--- config.mk ---
export PLATFORM = asap7
export DESIGN_NAME = thread_fetch_flat
export DESIGN_NICKNAME = d
export VERILOG_FILES = /design/src/rtl/thread_fetch_if.sv /design/src/rtl/thread_fetch.sv /design/src/flat_wrapper.sv
export SDC_FILE = /design/constraint.sdc
export NUM_CORES = 1
export LEC_CHECK = 0
export BUFFER_PORTS_ARGS = -buffer_cell BUFx2_ASAP7_75t_R
export CAP_MARGIN = 20
export CORE_MARGIN = 1
export CORE_UTILIZATION = 35
export CORNER = TC
export CTS_BUF_LIST = BUFx8_ASAP7_75t_R
export CTS_CLUSTER_SIZE = 25
export DETAILED_ROUTE_END_ITERATION = 6
export PLACE_DENSITY = 0.6
export SYNTH_ARGS = -nofsm -noshare
export SYNTH_HDL_FRONTEND = slang
export SYNTH_SLANG_ARGS = --single-unit
export TNS_END_PERCENT = 30
--- constraint.sdc ---
# times in ps, capacitances in fF
create_clock -name clk -period 320 [get_ports clk]
set_clock_uncertainty 5 [all_clocks]
set_input_delay 16 -clock clk [delete_from_list [all_inputs] [get_ports clk]]
set_output_delay 16 -clock clk [all_outputs]
set_load 5 [all_outputs]
--- src/rtl/thread_fetch_if.sv ---
// Fetch-unit bus bundle: instruction-memory port, decode output slot,
// downstream redirect and per-thread halt control.
interface thread_fetch_if #(
    parameter int DATA_W = 16
);
    logic [DATA_W-1:0] imem_addr;
    logic [DATA_W-1:0] imem_data;
    logic              out_valid;
    logic              out_ready;
    logic [DATA_W-1:0] out_ir;
    logic [DATA_W-1:0] out_pc;
    logic              out_thread;
    logic [3:0]        out_pre;
    logic              out_preit;
    logic              redirect_valid;
    logic              redirect_thread;
    logic [DATA_W-1:0] redirect_pc;
    logic [1:0]        halt_req;
    logic              halt;

    modport master (
        output imem_addr,
        input  imem_data,
        output out_valid,
        input  out_ready,
        output out_ir,
        output out_pc,
        output out_thread,
        output out_pre,
        output out_preit,
        input  redirect_valid,
        input  redirect_thread,
        input  redirect_pc,
        input  halt_req,
        output halt
    );

    modport slave (
        input  imem_addr,
        output imem_data,
        input  out_valid,
        output out_ready,
        input  out_ir,
        input  out_pc,
        input  out_thread,
        input  out_pre,
        input  out_preit,
        output redirect_valid,
        output redirect_thread,
        output redirect_pc,
        output halt_req,
        input  halt
    );
endinterface

--- src/rtl/thread_fetch.sv ---
// Two-thread round-robin instruction fetch with a single output slot.
// Optional prefix-word fusion is enabled by defining PREFIX_FUSE_EN.
module thread_fetch #(
    parameter int DATA_W = 16
) (
    input  logic           clk,
    input  logic           reset,
    thread_fetch_if.master bus
);

    function automatic logic [DATA_W-1:0] pc_inc(input logic [DATA_W-1:0] pc);
        return pc + 1'b1;
    endfunction

    logic [DATA_W-1:0] pc_q [2];
    logic [1:0]        halted_q;
    logic              rr_q;

    logic              vld_p1;
    logic [DATA_W-1:0] ir_p1;
    logic [DATA_W-1:0] pc_p1;
    logic              thr_p1;
    logic              halt_p1;

    logic [1:0] elig;
    logic [1:0] halted_nxt;
    logic       sel;
    logic       discard;
    logic       slot_free;
    logic       issue;
    logic       emit;
    logic       redir_ok;
    logic       is_pre;

    // A thread being redirected this cycle may not fetch from its stale PC.
    always_comb begin
        elig[0]    = !halted_q[0] && !(bus.redirect_valid && !bus.redirect_thread);
        elig[1]    = !halted_q[1] && !(bus.redirect_valid &&  bus.redirect_thread);
        sel        = elig[rr_q] ? rr_q : ~rr_q;
        discard    = bus.redirect_valid && vld_p1 && (thr_p1 == bus.redirect_thread);
        slot_free  = !vld_p1 || bus.out_ready || discard;
        issue      = elig[sel] && slot_free;
        emit       = issue && !is_pre;
        halted_nxt = halted_q | bus.halt_req;
        redir_ok   = bus.redirect_valid && !halted_nxt[bus.redirect_thread];
    end

    assign bus.imem_addr  = pc_q[sel];
    assign bus.out_valid  = vld_p1;
    assign bus.out_ir     = ir_p1;
    assign bus.out_pc     = pc_p1;
    assign bus.out_thread = thr_p1;
    assign bus.halt       = halt_p1;

    // ---- p0 -> p1: fetch address stage into output slot ----
    always_ff @(posedge clk) begin
        if (!reset) begin
            pc_q[0]  <= '0;
            pc_q[1]  <= '0;
            halted_q <= 2'b00;
            rr_q     <= 1'b0;
            vld_p1   <= 1'b0;
            ir_p1    <= '0;
            pc_p1    <= '0;
            thr_p1   <= 1'b0;
            halt_p1  <= 1'b0;
        end else begin
            halted_q <= halted_nxt;
            halt_p1  <= &halted_nxt;
            if (issue) begin
                pc_q[sel] <= pc_inc(pc_q[sel]);
                rr_q      <= ~sel;
            end
            // Never collides with the issue update: a redirected thread is ineligible.
            if (redir_ok)
                pc_q[bus.redirect_thread] <= bus.redirect_pc;
            if (emit) begin
                vld_p1 <= 1'b1;
                ir_p1  <= bus.imem_data;
                pc_p1  <= pc_q[sel];
                thr_p1 <= sel;
            end else if (discard || (vld_p1 && bus.out_ready)) begin
                vld_p1 <= 1'b0;
            end
        end
    end

`ifdef PREFIX_FUSE_EN
    logic [3:0] pre_q [2];
    logic [1:0] preit_q;
    logic [3:0] pre_p1;
    logic       preit_p1;

    assign is_pre        = (bus.imem_data[DATA_W-1 -: 4] == 4'hF);
    assign bus.out_pre   = pre_p1;
    assign bus.out_preit = preit_p1;

    // Prefix words are absorbed here and attached to the thread's next emitted word.
    always_ff @(posedge clk) begin
        if (!reset) begin
            pre_q[0] <= 4'h0;
            pre_q[1] <= 4'h0;
            preit_q  <= 2'b00;
            pre_p1   <= 4'h0;
            preit_p1 <= 1'b0;
        end else begin
            if (issue && is_pre) begin
                pre_q[sel]   <= bus.imem_data[3:0];
                preit_q[sel] <= 1'b1;
            end else if (emit) begin
                pre_p1       <= preit_q[sel] ? pre_q[sel] : 4'h0;
                preit_p1     <= preit_q[sel];
                preit_q[sel] <= 1'b0;
            end
            if (bus.redirect_valid)
                preit_q[bus.redirect_thread] <= 1'b0;
        end
    end
`else
    assign is_pre        = 1'b0;
    assign bus.out_pre   = 4'h0;
    assign bus.out_preit = 1'b0;
`endif

endmodule

--- src/flat_wrapper.sv ---
// flat-port wrapper written by rule: the top's interface ports become plain ports
module thread_fetch_flat 
#(
    parameter int DATA_W = 16
)
  (clk, reset, bus_imem_addr, bus_imem_data, bus_out_valid, bus_out_ready, bus_out_ir, bus_out_pc, bus_out_thread, bus_out_pre, bus_out_preit, bus_redirect_valid, bus_redirect_thread, bus_redirect_pc, bus_halt_req, bus_halt);
  thread_fetch_if #(.DATA_W(DATA_W)) bus_i ();
  input  logic clk;
  input  logic reset;
  output wire logic [$bits(bus_i.imem_addr)-1:0] bus_imem_addr;
  input wire logic [$bits(bus_i.imem_data)-1:0] bus_imem_data;
  output wire logic [$bits(bus_i.out_valid)-1:0] bus_out_valid;
  input wire logic [$bits(bus_i.out_ready)-1:0] bus_out_ready;
  output wire logic [$bits(bus_i.out_ir)-1:0] bus_out_ir;
  output wire logic [$bits(bus_i.out_pc)-1:0] bus_out_pc;
  output wire logic [$bits(bus_i.out_thread)-1:0] bus_out_thread;
  output wire logic [$bits(bus_i.out_pre)-1:0] bus_out_pre;
  output wire logic [$bits(bus_i.out_preit)-1:0] bus_out_preit;
  input wire logic [$bits(bus_i.redirect_valid)-1:0] bus_redirect_valid;
  input wire logic [$bits(bus_i.redirect_thread)-1:0] bus_redirect_thread;
  input wire logic [$bits(bus_i.redirect_pc)-1:0] bus_redirect_pc;
  input wire logic [$bits(bus_i.halt_req)-1:0] bus_halt_req;
  output wire logic [$bits(bus_i.halt)-1:0] bus_halt;
  assign bus_imem_addr = bus_i.imem_addr;
  assign bus_i.imem_data = bus_imem_data;
  assign bus_out_valid = bus_i.out_valid;
  assign bus_i.out_ready = bus_out_ready;
  assign bus_out_ir = bus_i.out_ir;
  assign bus_out_pc = bus_i.out_pc;
  assign bus_out_thread = bus_i.out_thread;
  assign bus_out_pre = bus_i.out_pre;
  assign bus_out_preit = bus_i.out_preit;
  assign bus_i.redirect_valid = bus_redirect_valid;
  assign bus_i.redirect_thread = bus_redirect_thread;
  assign bus_i.redirect_pc = bus_redirect_pc;
  assign bus_i.halt_req = bus_halt_req;
  assign bus_halt = bus_i.halt;
  thread_fetch #(.DATA_W(DATA_W)) u_core (.clk(clk), .reset(reset), .bus(bus_i));
endmodule
--- asap7_excerpts/config.mk ---
# From asap7/config.mk (excerpt)
# The design's config.mk overrides what is set with ?=.
export DONT_USE_CELLS          = *x1p*_ASAP7* *xp*_ASAP7*
export DONT_USE_CELLS          += SDF* ICG*
export IO_PLACER_H             ?= M4
export IO_PLACER_V             ?= M5
export PLACE_DENSITY ?= 0.60
export MIN_ROUTING_LAYER       ?= M2
export MIN_CLK_ROUTING_LAYER   ?= M4
export MAX_ROUTING_LAYER       ?= M7
--- asap7_excerpts/tech.lef ---
# From asap7/lef/asap7_tech_1x_201209.lef (excerpt)
LAYER M1
  TYPE ROUTING ;
  DIRECTION VERTICAL ;
  PITCH 0.036 ;
  WIDTH 0.018 ;
END M1
LAYER M2
  TYPE ROUTING ;
  DIRECTION HORIZONTAL ;
  WIDTH 0.018 ;
  PITCH 0.045 0.036 ;
END M2
LAYER M3
  TYPE ROUTING ;
  DIRECTION VERTICAL ;
  PITCH 0.036 ;
  WIDTH 0.018 ;
END M3
LAYER M4
  TYPE ROUTING ;
  DIRECTION HORIZONTAL ;
  PITCH 0.048 ;
  WIDTH 0.024 ;
END M4
LAYER M5
  TYPE ROUTING ;
  DIRECTION VERTICAL ;
  PITCH 0.048 ;
  WIDTH 0.024 ;
END M5
LAYER M6
  TYPE ROUTING ;
  DIRECTION HORIZONTAL ;
  PITCH 0.064 ;
  WIDTH 0.032 ;
END M6
LAYER M7
  TYPE ROUTING ;
  DIRECTION VERTICAL ;
  PITCH 0.064 ;
  WIDTH 0.032 ;
  TYPE ROUTING ;
  DIRECTION VERTICAL ;
END M7
# From asap7/lef/asap7sc7p5t_28_R_1x_220121a.lef (excerpt)
SITE asap7sc7p5t
  CLASS CORE ;
  SIZE 0.054 BY 0.270 ;
END asap7sc7p5t
--- asap7_excerpts/setRC.tcl ---
# From asap7/setRC.tcl (excerpt)
# kohm/um and fF/um, for estimates until the routed wires are extracted.
set_layer_rc -layer M2 -resistance 4.62311E-02 -capacitance 1.84542E-01
set_layer_rc -layer M3 -resistance 3.63251E-02 -capacitance 1.53955E-01
set_layer_rc -layer M4 -resistance 2.03083E-02 -capacitance 1.89434E-01
set_layer_rc -layer M5 -resistance 1.93005E-02 -capacitance 1.71593E-01
set_layer_rc -layer M6 -resistance 1.18619E-02 -capacitance 1.76146E-01
set_layer_rc -layer M7 -resistance 1.25311E-02 -capacitance 1.47030E-01
set_wire_rc -signal -resistance 3.23151E-02 -capacitance 1.73323E-01
set_wire_rc -clock -resistance 5.13971E-02 -capacitance 1.44549E-01
--- asap7_excerpts/cells.lib ---
/* An excerpt, not the whole library; the values are those that the flow read. Cells: for some kinds
   of gate, the type with the most total area after synthesis of the first run. It also covers part
   of the worst setup path after synthesis of the first run. Some of that path's arcs have their
   delay table, in full. Units and nominal conditions, the same in each file, are given once. Other
   cells, attributes and tables are omitted. */
/* asap7/lib/NLDM/asap7sc7p5t_INVBUF_RVT_TT_nldm_220122.lib.gz */
library (asap7sc7p5t_INVBUF_RVT_TT_nldm_211120) {
  delay_model : table_lookup;
  capacitive_load_unit (1,ff);
  leakage_power_unit : "1pW";
  time_unit : "1ps";
  voltage_unit : "1V";
  nom_temperature : 25;
  nom_voltage : 0.7;
  operating_conditions (PVT_0P7V_25C) {
    process : 1;
    temperature : 25;
    voltage : 0.7;
  }
  cell (INVx1_ASAP7_75t_R) {
    area : 0.04374;
    leakage_power () {
      value : 51.1588;
    }
    pin (Y) {
      direction : output;
      function : "!A";
      max_capacitance : 46.08;
    }
    pin (A) {
      direction : input;
      capacitance : 0.619928;
      rise_capacitance : 0.619928;
      fall_capacitance : 0.619647;
    }
  }
}
/* asap7/lib/NLDM/asap7sc7p5t_OA_RVT_TT_nldm_211120.lib.gz */
library (asap7sc7p5t_OA_RVT_TT_nldm_211120) {
  lu_table_template (delay_template_7x7_x1) {
    variable_1 : input_net_transition;
    variable_2 : total_output_net_capacitance;
  }
  cell (OA211x2_ASAP7_75t_R) {
    area : 0.11664;
    leakage_power () {
      value : 158.446;
    }
    pin (Y) {
      direction : output;
      function : "(A1 * B * C) + (A2 * B * C)";
      max_capacitance : 92.16;
    }
    pin (A1) {
      direction : input;
      capacitance : 0.488092;
      rise_capacitance : 0.483123;
      fall_capacitance : 0.488092;
    }
    pin (A2) {
      direction : input;
      capacitance : 0.516908;
      rise_capacitance : 0.516651;
      fall_capacitance : 0.516908;
    }
    pin (B) {
      direction : input;
      capacitance : 0.393812;
      rise_capacitance : 0.393812;
      fall_capacitance : 0.387549;
    }
    pin (C) {
      direction : input;
      capacitance : 0.404454;
      rise_capacitance : 0.404454;
      fall_capacitance : 0.395856;
    }
  }
  cell (OA21x2_ASAP7_75t_R) {
    area : 0.10206;
    pin (Y) {
      direction : output;
      function : "(A1 * B) + (A2 * B)";
      max_capacitance : 92.16;
      timing () {
        related_pin : "A2";
        timing_sense : positive_unate;
        timing_type : combinational;
        cell_fall (delay_template_7x7_x1) {
          index_1 ("5, 10, 20, 40, 80, 160, 320");
          index_2 ("1.44, 2.88, 5.76, 11.52, 23.04, 46.08, 92.16");
          values ( \
            "23.7496, 27.2029, 32.9431, 43.0255, 62.0723, 99.6304, 174.522", \
            "25.1128, 28.5773, 34.3032, 44.415, 63.4473, 101.005, 175.893", \
            "28.2634, 31.7266, 37.4671, 47.5623, 66.6215, 104.268, 179.098", \
            "34.282, 37.7652, 43.53, 53.5663, 72.6427, 110.264, 185.039", \
            "42.9291, 46.6267, 52.5942, 62.9456, 82.053, 119.585, 194.456", \
            "55.0393, 59.0121, 65.3016, 75.7632, 95.0174, 132.842, 207.39", \
            "71.4792, 75.9554, 82.7653, 93.5677, 112.82, 150.28, 225.441" \
          );
        }
      }
    }
    pin (A1) {
      direction : input;
      capacitance : 0.554684;
      rise_capacitance : 0.547145;
      fall_capacitance : 0.554684;
    }
    pin (A2) {
      direction : input;
      capacitance : 0.584891;
      rise_capacitance : 0.583924;
      fall_capacitance : 0.584891;
    }
    pin (B) {
      direction : input;
      capacitance : 0.572654;
      rise_capacitance : 0.572654;
      fall_capacitance : 0.565111;
    }
  }
}
/* asap7/lib/NLDM/asap7sc7p5t_SEQ_RVT_TT_nldm_220123.lib */
library (asap7sc7p5t_SEQ_RVT_TT_nldm_220123) {
  cell (DFFHQNx1_ASAP7_75t_R) {
    area : 0.2916;
    leakage_power () {
      value : 229.737;
    }
    pin (QN) {
      direction : output;
      function : "IQN";
      max_capacitance : 46.08;
    }
    pin (CLK) {
      direction : input;
      capacitance : 0.474736;
      rise_capacitance : 0.474467;
      fall_capacitance : 0.474736;
    }
    pin (D) {
      direction : input;
      capacitance : 0.558822;
      rise_capacitance : 0.558822;
      fall_capacitance : 0.555706;
    }
    ff (IQN,IQNN) {
      clocked_on : "CLK";
      next_state : "!D";
    }
  }
}
/* asap7/lib/NLDM/asap7sc7p5t_SIMPLE_RVT_TT_nldm_211120.lib.gz */
library (asap7sc7p5t_SIMPLE_RVT_TT_nldm_211120) {
  lu_table_template (delay_template_7x7_x1) {
    variable_1 : input_net_transition;
    variable_2 : total_output_net_capacitance;
  }
  cell (NAND3x1_ASAP7_75t_R) {
    area : 0.16038;
    pin (Y) {
      direction : output;
      function : "(!A) + (!B) + (!C)";
      max_capacitance : 46.08;
      timing () {
        related_pin : "B";
        timing_sense : negative_unate;
        timing_type : combinational;
        cell_rise (delay_template_7x7_x1) {
          index_1 ("5, 10, 20, 40, 80, 160, 320");
          index_2 ("0.72, 1.44, 2.88, 5.76, 11.52, 23.04, 46.08");
          values ( \
            "12.3234, 15.3164, 21.1702, 32.6901, 55.561, 101.197, 192.364", \
            "13.9522, 16.9927, 22.8846, 34.4441, 57.318, 102.925, 194.118", \
            "17.5412, 20.597, 26.4551, 37.9972, 61.0096, 106.572, 197.652", \
            "23.6048, 27.4735, 33.9196, 45.5237, 68.3281, 114.505, 205.377", \
            "32.4495, 37.5574, 46.3341, 60.4061, 83.6581, 129.042, 219.714", \
            "45.3231, 52.1617, 63.9104, 83.2583, 112.922, 159.861, 249.622", \
            "64.6074, 73.8031, 90.1958, 115.506, 156.452, 217.537, 311.39" \
          );
        }
      }
    }
    pin (A) {
      direction : input;
      capacitance : 1.29358;
      rise_capacitance : 1.29249;
      fall_capacitance : 1.29358;
    }
    pin (B) {
      direction : input;
      capacitance : 1.26033;
      rise_capacitance : 1.26033;
      fall_capacitance : 1.20717;
    }
    pin (C) {
      direction : input;
      capacitance : 1.208;
      rise_capacitance : 1.208;
      fall_capacitance : 1.14982;
    }
  }
}
Use of the excerpt's cells after synthesis of the first run
{"lib_cell": "DFFHQNx1", "n": 70, "total_area_um2": 20.412}
{"lib_cell": "OA211x2", "n": 39, "total_area_um2": 4.549}
{"lib_cell": "INVx1", "n": 82, "total_area_um2": 3.587}
{"lib_cell": "OA21x2", "n": 19, "total_area_um2": 1.939}
{"lib_cell": "NAND3x1", "n": 2, "total_area_um2": 0.321}
{"lib_cell": "other types (33)", "n": 234, "total_area_um2": 25.194}
{"lib_cell": "all cells", "n": 446, "total_area_um2": 56.002}

Worst setup path after synthesis of the first run, arc by arc
OpenSTA, ideal clock, no wires.
{"block": "synth_path_start", "path_type": "flip-flop to flip-flop", "launch_clock_arrival_ps": 0.0}
{"lib_cell": "DFFHQNx1", "arc": "CLK to QN", "edges": "rise to fall", "in_slew_ps": 0.0, "load_cap_fF": 4.01, "arc_delay_ps": 62.1}
{"lib_cell": "OA211x2", "arc": "B to Y", "edges": "fall to fall", "in_slew_ps": 42.1, "load_cap_fF": 1.20, "arc_delay_ps": 47.8}
{"lib_cell": "BUFx6f", "arc": "A to Y", "edges": "fall to fall", "in_slew_ps": 14.8, "load_cap_fF": 4.56, "arc_delay_ps": 20.7}
{"lib_cell": "BUFx3", "arc": "A to Y", "edges": "fall to fall", "in_slew_ps": 9.9, "load_cap_fF": 5.53, "arc_delay_ps": 24.0}
{"lib_cell": "OA21x2", "arc": "A2 to Y", "edges": "fall to fall", "in_slew_ps": 17.0, "load_cap_fF": 0.57, "arc_delay_ps": 25.2}
{"lib_cell": "AO21x1", "arc": "B to Y", "edges": "fall to fall", "in_slew_ps": 8.5, "load_cap_fF": 4.23, "arc_delay_ps": 34.5}
{"lib_cell": "INVx2", "arc": "A to Y", "edges": "fall to rise", "in_slew_ps": 32.4, "load_cap_fF": 7.36, "arc_delay_ps": 28.4}
{"lib_cell": "NAND3x1", "arc": "A to Y", "edges": "rise to fall", "in_slew_ps": 37.8, "load_cap_fF": 3.31, "arc_delay_ps": 23.7}
{"lib_cell": "OR4x1", "arc": "D to Y", "edges": "fall to fall", "in_slew_ps": 31.3, "load_cap_fF": 1.21, "arc_delay_ps": 44.2}
{"lib_cell": "NAND3x1", "arc": "B to Y", "edges": "fall to rise", "in_slew_ps": 17.8, "load_cap_fF": 0.56, "arc_delay_ps": 16.1}
{"block": "synth_path_end", "arrival_ps": 326.7, "required_time_ps": 293.5, "setup_slack_ps": -33.2}

==> impl_metrics.csv, run 1 <==
group,metric,value,unit
run_status,status,"finished, violations left",
run_status,failed_checks,"negative setup slack",
sta,setup_violations,30,
sta,hold_viol,0,
route,viasPerCell,6.77,
sta,maxSlewHeadroom,0.782,
synthesis,synth.distinct_cells,38,
synthesis,avgSynthCellArea,0.126,um^2
global_route,grt_pass1_vias,4425,
power,netSwitchingFraction,0.345,
die,fp.dieH,14.6,um
run,cap_violations,0,
die,die_area,215,um^2
clocking,clk_latency,54,ps
clocking,path_clk_slew,17,ps
die,ios,95,
power,switchingPower,0.337,mW
synthesis,synth_seq_cells,70,
critical_path,critPathMaxFanout,6,
sta,min_period,342,ps
critical_path,crit_arrival,385,ps
clocking,cts_num_sinks,70,
route,postRouteAntennaNets,0,
critical_path,slowest_stage,"DFFHQNx1",
critical_path,critPathRequiredTime,363,ps
sta,tightest_slew,69.8,ps
critical_path,cp-end-kind,"register",
die,core_area,156,um^2
die,rows,46,
layout,syn_to_final_growth,35.9,%
power,ir_drop,2.88,mV
route,wl,1440,um
min_path,min_path_type,"in -> reg",
layout,drive_above_1_share,0.546,
power,power_frac_seq,0.348,
clocking,cts_tree,"built",
route,drt_iter0_drc,134,
critical_path,cp-start-kind,"register",
die,initial_core_util,0.358,
power,p_int,0.640,mW
power,clkPwrFrac,0.212,
global_route,grt-ovfl-total,0,
place,port_buffers,89,
route,routedWlPerCell,2.01,um
global_route,grt_pass1_wl,2230,um
sta,drv_slew,0,
sta,max_freq,2920,MHz
place,place_congestion,0.574,
power,p_comb_frac,0.440,
place,place_ws,-19.4,ps
synthesis,syn_area,56.0,um^2
route,vias,4827,
global_route,grt_max_degree,31,
clocking,cts_max_level,3,
layout,final_core_util,0.487,
synthesis,synth_seq_area_share,0.364,
critical_path,crit_path_max_incr_delay,62,ps
critical_path,crit_chain,"OA211x2 -> BUFx6f -> OR3x1 -> OA211x2 -> AND4x1 -> BUFx6f -> XOR2x2 -> AO222x2",
clocking,cts_buffer_depth,2,
synthesis,netlist_instances,446,
critical_path,cp_top_family,"compound AO/OA/AOI/OAI gates",
power,p_per_area,12800,mW/mm^2
layout,final_area,76.1,um^2
critical_path,crit_buf_inv,2,
sta,period_share,1.07,
global_route,track_usage,0.0825,
layout,nets,655,
power,p_leak,71.8,nW
place,placed_cell_area,68.5,um^2
die,die_x,14.6,um
sta,setup_ws,-21.9,ps
layout,diodes,0,
place,hpwl,1080,um
sta,rsz0062_at_grt,"yes",
clocking,cts-root-buf,"BUFx8",
critical_path,worstSetupPathType,"reg -> reg",
route,drtPass1Iterations,4,
route,drcViolationCount,0,
synthesis,yosysWarningCount,1,
clocking,numCtsBuffers,9,
[cell usage after synthesis]
cell type / number / area (um^2)
AOI221x1: 2 / 0.408
XNOR2x1: 1 / 0.175
NOR2x1: 5 / 0.437
AO211x2: 1 / 0.233
DFFHQNx1: 70 / 20.4
BUFx6f: 2 / 0.292
NAND2x1: 25 / 2.19
TIELOx1: 1 / 0.0437
NAND3x1: 2 / 0.321
NOR3x1: 1 / 0.160
AO222x2: 19 / 3.32
OR5x1: 2 / 0.233
OR2x2: 19 / 1.66
AO22x2: 1 / 0.146
AND2x2: 10 / 0.875
INVx3: 1 / 0.0729
XNOR2x2: 7 / 1.12
OR3x1: 23 / 2.01
INVx1: 82 / 3.59
AOI22x1: 3 / 0.437
AO21x1: 14 / 1.22
BUFx3: 4 / 0.350
AOI21x1: 6 / 0.700
OR4x1: 5 / 0.510
AO22x1: 12 / 1.57
OA21x2: 19 / 1.94
AOI211x1: 6 / 1.05
OAI21x1: 2 / 0.233
XOR2x2: 3 / 0.481
AND4x1: 10 / 1.02
BUFx2: 32 / 2.33
INVx2: 1 / 0.0583
NOR2x2: 1 / 0.146
AND5x1: 1 / 0.117
AO221x1: 3 / 0.437
BUFx12f: 1 / 0.262
AND3x1: 10 / 0.875
OA211x2: 39 / 4.55
[cell usage in the layout (no fill, tap or decap), types with 8 or more instances in the layout]
master	count
AND3x1	8
OA211x2	39
AO22x1	12
NAND2x1	24
AO21x1	12
BUFx2	94
INVx1	83
BUFx8	9
AND4x1	10
OR2x2	19
OA21x2	19
DFFHQNx1	70
BUFx3	65
AO222x2	19
BUFx6f	33
OR3x1	22
[what timing repair did]
action | 4_1_cts | 5_1_grt
pin swaps | 16 | 20
gates resized for setup | 48 | 21
setup endpoints to repair | 37 | 43
hold endpoints to repair | 25 | 0
cloned | 0 | 0
setup buffers | 13 | 7
hold buffers | 19 | 0
[cell families after synthesis]
group	synth area share
AO/OA/AOI/OAI	0.290
other	0.000781
flip-flops	0.364
buffers and inverters	0.124
XOR/XNOR	0.0318
AND/OR/NAND/NOR	0.188
[power groups by stage]
stage | combinational (mW) | clock (mW) | sequential, mW
finish | 0.430 | 0.208 | 0.340
CTS | 0.412 | 0.209 | 0.340
global route | 0.447 | 0.218 | 0.341
detailed placement | 0.368 | 0 | 0.348
global placement | 0.367 | 0 | 0.348
floorplan | 0.268 | 0 | 0.344
[path summary, 6_finish.rpt]
path / to / start / slack (ps) / cells after the start
hold / removal: u_core.pc_q[0][9] / bus_redirect_pc[9] / 4 / 3
hold reg to reg: u_core.pc_q[0][14] / u_core.pc_q[0][14] / 67 / 3
setup / recovery: u_core.pc_q[0][10] / u_core.rr_q / -22 / 8
setup reg to reg: u_core.pc_q[0][10] / u_core.rr_q / -22 / 8
[layout make-up]
cell class | instances | area, um^2
clock buffers | 9 | 1.57
multi-input cells | 252 | 29.1
well taps | 92 | 2.68
fillers | 824 | 80.1
clock inverters | 7 | 0.510
flip-flops and latches | 70 | 20.4
tie cells | 5 | 0.219
inverters | 84 | 3.75
repair buffers | 194 | 17.9
[worst register-to-register path: stages (launching register included)]
cell and delay [ps]:
DFFHQNx1 62, OA211x2 58, BUFx6f 24, OR3x1 29, OA211x2 43, AND4x1 22
BUFx6f 22, XOR2x2 30, AO222x2 41
[per-stage QoR]
step / hold WS [ps] / total power, mW / TNS, ps / instances
finish: 4.06 / 0.978 / -399 / 713
global route: 2.15 / 1.01 / -662 / 713
CTS: 2.87 / 0.961 / -373 / 706
detailed placement: 38.4 / 0.716 / -199 / 658
global placement: 37.7 / 0.714 / -75.2 / 658
floorplan: 19.2 / 0.612 / -561 / 450
[flip-flops by register name, summed over array words and instances (netlist names)]
name                   count
u_core.bus.out_valid       1
u_core.halted_q            2
u_core.bus.out_thread      1
u_core.pc_q               32
u_core.bus.halt            1
u_core.bus.out_pc         16
u_core.rr_q                1
u_core.bus.out_ir         16
[metal layers]
metal	GRT usage	share of wire	wire [um]
M2	0.203	0.41	594
M3	0.149	0.44	628
M4	0.0246	0.12	166
M5	0.0277	0.032	46
M6	0	0	0
M7	0	0	0
(Power assumes the default switching activity.)
==> inputs of run 2 (changes only) <==
Settings changed: CORE_ASPECT_RATIO set to 0.5.
==> run 2 against run 1 <==
The flow still finishes with violations (negative setup slack). Hold slack worse by 2.1 ps. Via count is 0.48% higher. Total power shrank 1.1%. Die area rose by 1.4%. Setup slack got worse by 4.7 ps.
==> impl_metrics.csv, run 2 (synthesis gave the netlist of run 1 again) <==
group,metric,value,unit
run_status,status,"finished, violations left",
run_status,failed_checks,"negative setup slack",
layout,diodes,0,
power,power_frac_seq,0.351,
sta,hold-worst-slack,1.93,ps
global_route,grt_pass1_wl,2250,um
die,ios,95,
route,drt_iter0_drc,121,
place,hpwl,1070,um
clocking,cts_buffer_depth,2,
global_route,grt_use_m3,0.146,
critical_path,critPathMaxFanout,11,
min_path,hold_depth,3,
place,placed_cells,633,
power,ir_drop,3.34,mV
global_route,track_usage,0.0822,
critical_path,slowest_stage,"DFFHQNx1",
die,core_area,154,um^2
power,p_comb_frac,0.426,
layout,largest_reg_flops,32,
die,rows,32,
sta,period_share,1.08,
critical_path,r2r_start,"u_core.halted_q[0]",
power,p_per_area,12900,mW/mm^2
power,p_int,0.633,mW
sta,tightest_slew,85.4,ps
clocking,path_clk_slew,17,ps
layout,stdcell_count,688,
route,routedWlPerCell,2.10,um
sta,max_freq,2880,MHz
layout,final_common_cell,"BUFx2",
critical_path,crit_chain,"BUFx3 -> OA211x2 -> OR5x1 -> AOI221x1 -> AND4x1 -> BUFx6f -> XOR2x2 -> AO222x2",
route,vias,4850,
critical_path,crit_arrival,389,ps
sta,setup_violations,35,
critical_path,crit_path_max_incr_delay,55,ps
global_route,use_m4,0.0305,
sta,drv_slew,0,
route,drtPass1Iterations,4,
clocking,cts_max_level,3,
clocking,cts-root-buf,"BUFx8",
clocking,cts_num_sinks,70,
power,netSwitchingFraction,0.345,
global_route,grt_pass1_vias,4543,
global_route,m2_usage,0.203,
die,die_x,19.9,um
sta,rsz0062_at_grt,"yes",
die,die_area,218,um^2
sta,hold_viol,0,
power,p_leak,70.6,nW
run,cap_violations,0,
layout,mostFrequentLayoutCells,"BUFx2 (97), INVx1 (80), BUFx3 (73)",
place,place_congestion,0.572,
global_route,grt-ovfl-total,0,
critical_path,crit_buf_inv,2,
critical_path,r2r_end,"u_core.pc_q[0][10]",
global_route,grt_max_degree,46,
critical_path,cp-start-kind,"register",
layout,fill_cells,812,
route,drcViolationCount,0,
clocking,cts_tree,"built",
die,fp.dieH,10.9,um
sta,min_period,347,ps
critical_path,worstSetupPathType,"reg -> reg",
critical_path,cp-end-kind,"register",
place,placed_cell_area,68.0,um^2
die,initial_core_util,0.364,
critical_path,rrSetupSlack,-27,ps
sta,fin_tns_setup,-569,ps
sta,maxSlewHeadroom,0.733,
layout,drive_above_1_share,0.551,
layout,final_area,74.7,um^2
power,total_power,0.967,mW
critical_path,critPathRequiredTime,363,ps
route,wl,1450,um
power,switchingPower,0.334,mW
clocking,clk_latency,54,ps
sta,setup_ws,-26.7,ps
min_path,min_from,"bus_halt_req[1]",
layout,nets,658,
min_path,whs_endpoint,"u_core.halted_q[1]",
min_path,min_path_type,"in -> reg",
route,postRouteAntennaNets,0,
layout,largest_register,"u_core.pc_q",
clocking,numCtsBuffers,9,
power,clkPwrFrac,0.223,
place,port_buffers,89,
route,viasPerCell,7.05,
critical_path,startpoint,"u_core.halted_q[0]",
layout,syn_to_final_growth,33.5,%
critical_path,cp_top_family,"compound AO/OA/AOI/OAI gates",
critical_path,reg2reg_depth,8,
global_route,gr-max-usage-layer,"M2",
-- run 2: changes by cell type in the layout (fill, tap and decap cells not counted), sizes merged --
cell / before / now
BUF: 203 / 207
INV: 91 / 90
-- run 2: worst max path at each step --
stage / to / slack [ps] / depth (start not counted)
after floorplan: u_core.pc_q[0][10] / -32 / 8
after CTS: u_core.pc_q[0][10] / -24 / 8
after global placement: u_core.pc_q[1][10] / -21 / 7
after global routing: u_core.pc_q[0][10] / -33 / 8
final: u_core.pc_q[0][10] / -27 / 8
after detailed placement: u_core.pc_q[1][10] / -27 / 7
-- run 2: layout make-up --
cell class,count,area [um^2],area share
multi-input cells,252,28.9,0.387
flip-flops and latches,70,20.4,0.273
repair buffers,197,17.3,0.232
inverters,84,3.78,0.0505
well taps,64,1.87,0.0250
clock buffers,10,1.75,0.0234
clock inverters,6,0.452,0.00605
tie cells,5,0.219,0.00293
-- run 2: timing repair --
action,in CTS,in global routing
gates resized for setup,38,15
hold buffers,19,1
endpoints found under the hold margin,26,1
pin swaps,14,17
setup buffers,20,1
setup endpoints to repair,55,59
-- run 2: stage by stage --
step | setup WS [ps] | util
2_1_floorplan | -32.1 | -
3_3_place_gp | -21.3 | 0.441
3_5_place_dp | -27.1 | 0.441
4_1_cts | -24.2 | 0.482
5_1_grt | -32.5 | 0.485
6_report | -26.7 | 0.485
-- run 2: per-layer routing --
layer / wire [um] / share of wire
M7: 0 / 0
M6: 0 / 0
M5: 50 / 0.035
M4: 162 / 0.11
M3: 626 / 0.43
M2: 606 / 0.42
-- run 2: power by group through the flow --
stage	Clock, mW	Combinational, mW	Sequential [mW]
5_1_grt	0.228	0.428	0.341
3_5_place_dp	0	0.371	0.348
3_3_place_gp	0	0.371	0.348
2_1_floorplan	0	0.268	0.344
6_report	0.216	0.412	0.339
4_1_cts	0.219	0.406	0.339
-- run 2: worst min-delay path, stage by stage --
cell and delay [ps]:
BUFx2 15, BUFx2 19, OA21x2 24
==> inputs of run 3 (changes only) <==
Settings changed: SKIP_CTS_REPAIR_TIMING set to 1.
==> run 3 against run 2 <==
The flow still finishes with violations (negative setup slack). Non-clock buffer count grew 8. Global-route usage shrank 0.17 points. Cell area grew 1.7%. Hold slack gained 0.34 ps. Critical path depth shrank 1. First-iteration DRC count grew 7.4%. Routed wire length grew 1.4%. Clock power is essentially flat. Critical path type unchanged. Critical endpoint is now u_core.pc_q[1][6]. Largest power group unchanged.
==> impl_metrics.csv, run 3 (synthesis gave the netlist of run 1 again) <==
group,metric,value,unit
route,drcViolationCount,0,
sta,maxSlewHeadroom,0.729,
critical_path,slowest_stage,"DFFHQNx1",
place,placed_cell_area,68.0,um^2
power,ir_drop,3.36,mV
critical_path,crit_buf_inv,1,
layout,syn_to_final_growth,35.7,%
layout,largest_register,"u_core.pc_q",
sta,tightest_slew,86.7,ps
route,wl,1470,um
die,die_area,218,um^2
clocking,clk_latency,54,ps
global_route,grt_pass1_wl,2200,um
place,port_buffers,89,
sta,min_period,350,ps
sta,drv_slew,0,
route,routedWlPerCell,2.11,um
layout,drive_above_1_share,0.557,
run_status,failed_checks,"negative setup slack",
run,cap_violations,0,
critical_path,crit_chain,"OA211x2 -> BUFx6f -> OA21x2 -> OR4x1 -> OR3x1 -> XNOR2x1 -> AO222x2",
layout,fill_cells,811,
power,p_leak,72.6,nW
critical_path,reg2reg_depth,7,
die,core_area,154,um^2
run_status,status,"finished, violations left",
clocking,cts_num_sinks,70,
die,ios,95,
min_path,hold_depth,3,
clocking,cts_buffer_depth,2,
sta,setup_ws,-30.3,ps
min_path,min_path_type,"in -> reg",
sta,period_share,1.09,
die,initial_core_util,0.364,
global_route,grt_max_degree,46,
route,vias,4872,
critical_path,worstSetupPathType,"reg -> reg",
layout,seqCellArea,20.4,um^2
critical_path,cp-end-kind,"register",
sta,setup_violations,39,
route,wl_m4,163,um
layout,largest_reg_flops,32,
layout,final_area,76.0,um^2
place,place_congestion,0.572,
route,viasPerCell,7.00,
clocking,path_clk_slew,16,ps
route,drtPass1Iterations,3,
global_route,track_usage,0.0805,
layout,diodes,0,
global_route,grt_pass1_vias,4297,
clocking,numCtsBuffers,9,
route,wl_m3,635,um
layout,final_common_cell,"BUFx2",
die,die_x,19.9,um
global_route,grt-ovfl-total,0,
clocking,cts_max_level,3,
sta,hold_viol,0,
power,p_per_area,13000,mW/mm^2
critical_path,cp_top_family,"compound AO/OA/AOI/OAI gates",
critical_path,crit_path_max_incr_delay,65,ps
critical_path,path_depth,7,
sta,rsz0062_at_grt,"yes",
route,wl_m2,615,um
route,postRouteAntennaNets,0,
layout,multi_input_area,29.0,um^2
sta,max_freq,2850,MHz
die,fp.dieH,10.9,um
die,rows,32,
critical_path,crit_arrival,393,ps
critical_path,critPathMaxFanout,5,
route,drt_iter0_drc,130,
place,hpwl,1070,um
clocking,cts-root-buf,"BUFx8",
critical_path,critPathRequiredTime,363,ps
critical_path,cp-start-kind,"register",
layout,final_core_util,0.494,
layout,mostFrequentLayoutCells,"BUFx2 (95), INVx1 (79), BUFx3 (77)",
clocking,cts_tree,"built",
layout,nets,666,
[run 3: area by class of cell]
cell class	instances	area share
Clock inverter	6	0.00595
Timing Repair Buffer	205	0.243
Multi-Input combinational cell	252	0.382
Inverter	84	0.0499
Clock buffer	10	0.0230
Tie cell	5	0.00288
Sequential cell	70	0.269
Tap cell	64	0.0245
[run 3: stage by stage]
step	std cells	power, mW	hold WS, ps	setup TNS [ps]	setup WS, ps
2_1_floorplan	450	0.612	19.2	-561	-32.1
3_3_place_gp	633	0.719	37.2	-372	-21.3
3_5_place_dp	633	0.720	37.5	-448	-27.1
4_1_cts	649	0.932	-21.5	-871	-51.5
5_1_grt	696	1.02	0.325	-906	-36.6
6_report	696	0.990	2.27	-608	-30.3
[run 3: path summary, 6_finish.rpt]
kind	start	to	slack, ps
worst min register to register	u_core.pc_q[0][14]	u_core.pc_q[0][14]	66
worst max register to register	u_core.halted_q[0]	u_core.pc_q[1][6]	-30
worst max-delay path	u_core.halted_q[0]	u_core.pc_q[1][6]	-30
worst min-delay path	bus_halt_req[1]	u_core.halted_q[1]	2
[run 3: metal layers]
metal / part of all wire / up-vias / global-route usage
M5: 0.035 / 0 / 0.0219
M1: - / 1902 / -
M6: 0 / 0 / 0
M7: 0 / - / 0
M4: 0.11 / 66 / 0.0323
M3: 0.43 / 308 / 0.139
M2: 0.42 / 2596 / 0.202
[run 3: tightest hold or removal path, cell delays in order]
cell and delay (ps):
BUFx2 15, BUFx2 19, OA21x2 24
[run 3: report_power, final]
group	total [mW]	internal (mW)	switching [mW]
sequential	0.340	0.317	0.0225
clock	0.215	0.113	0.102
combinational	0.435	0.221	0.214
total	0.990	0.652	0.338
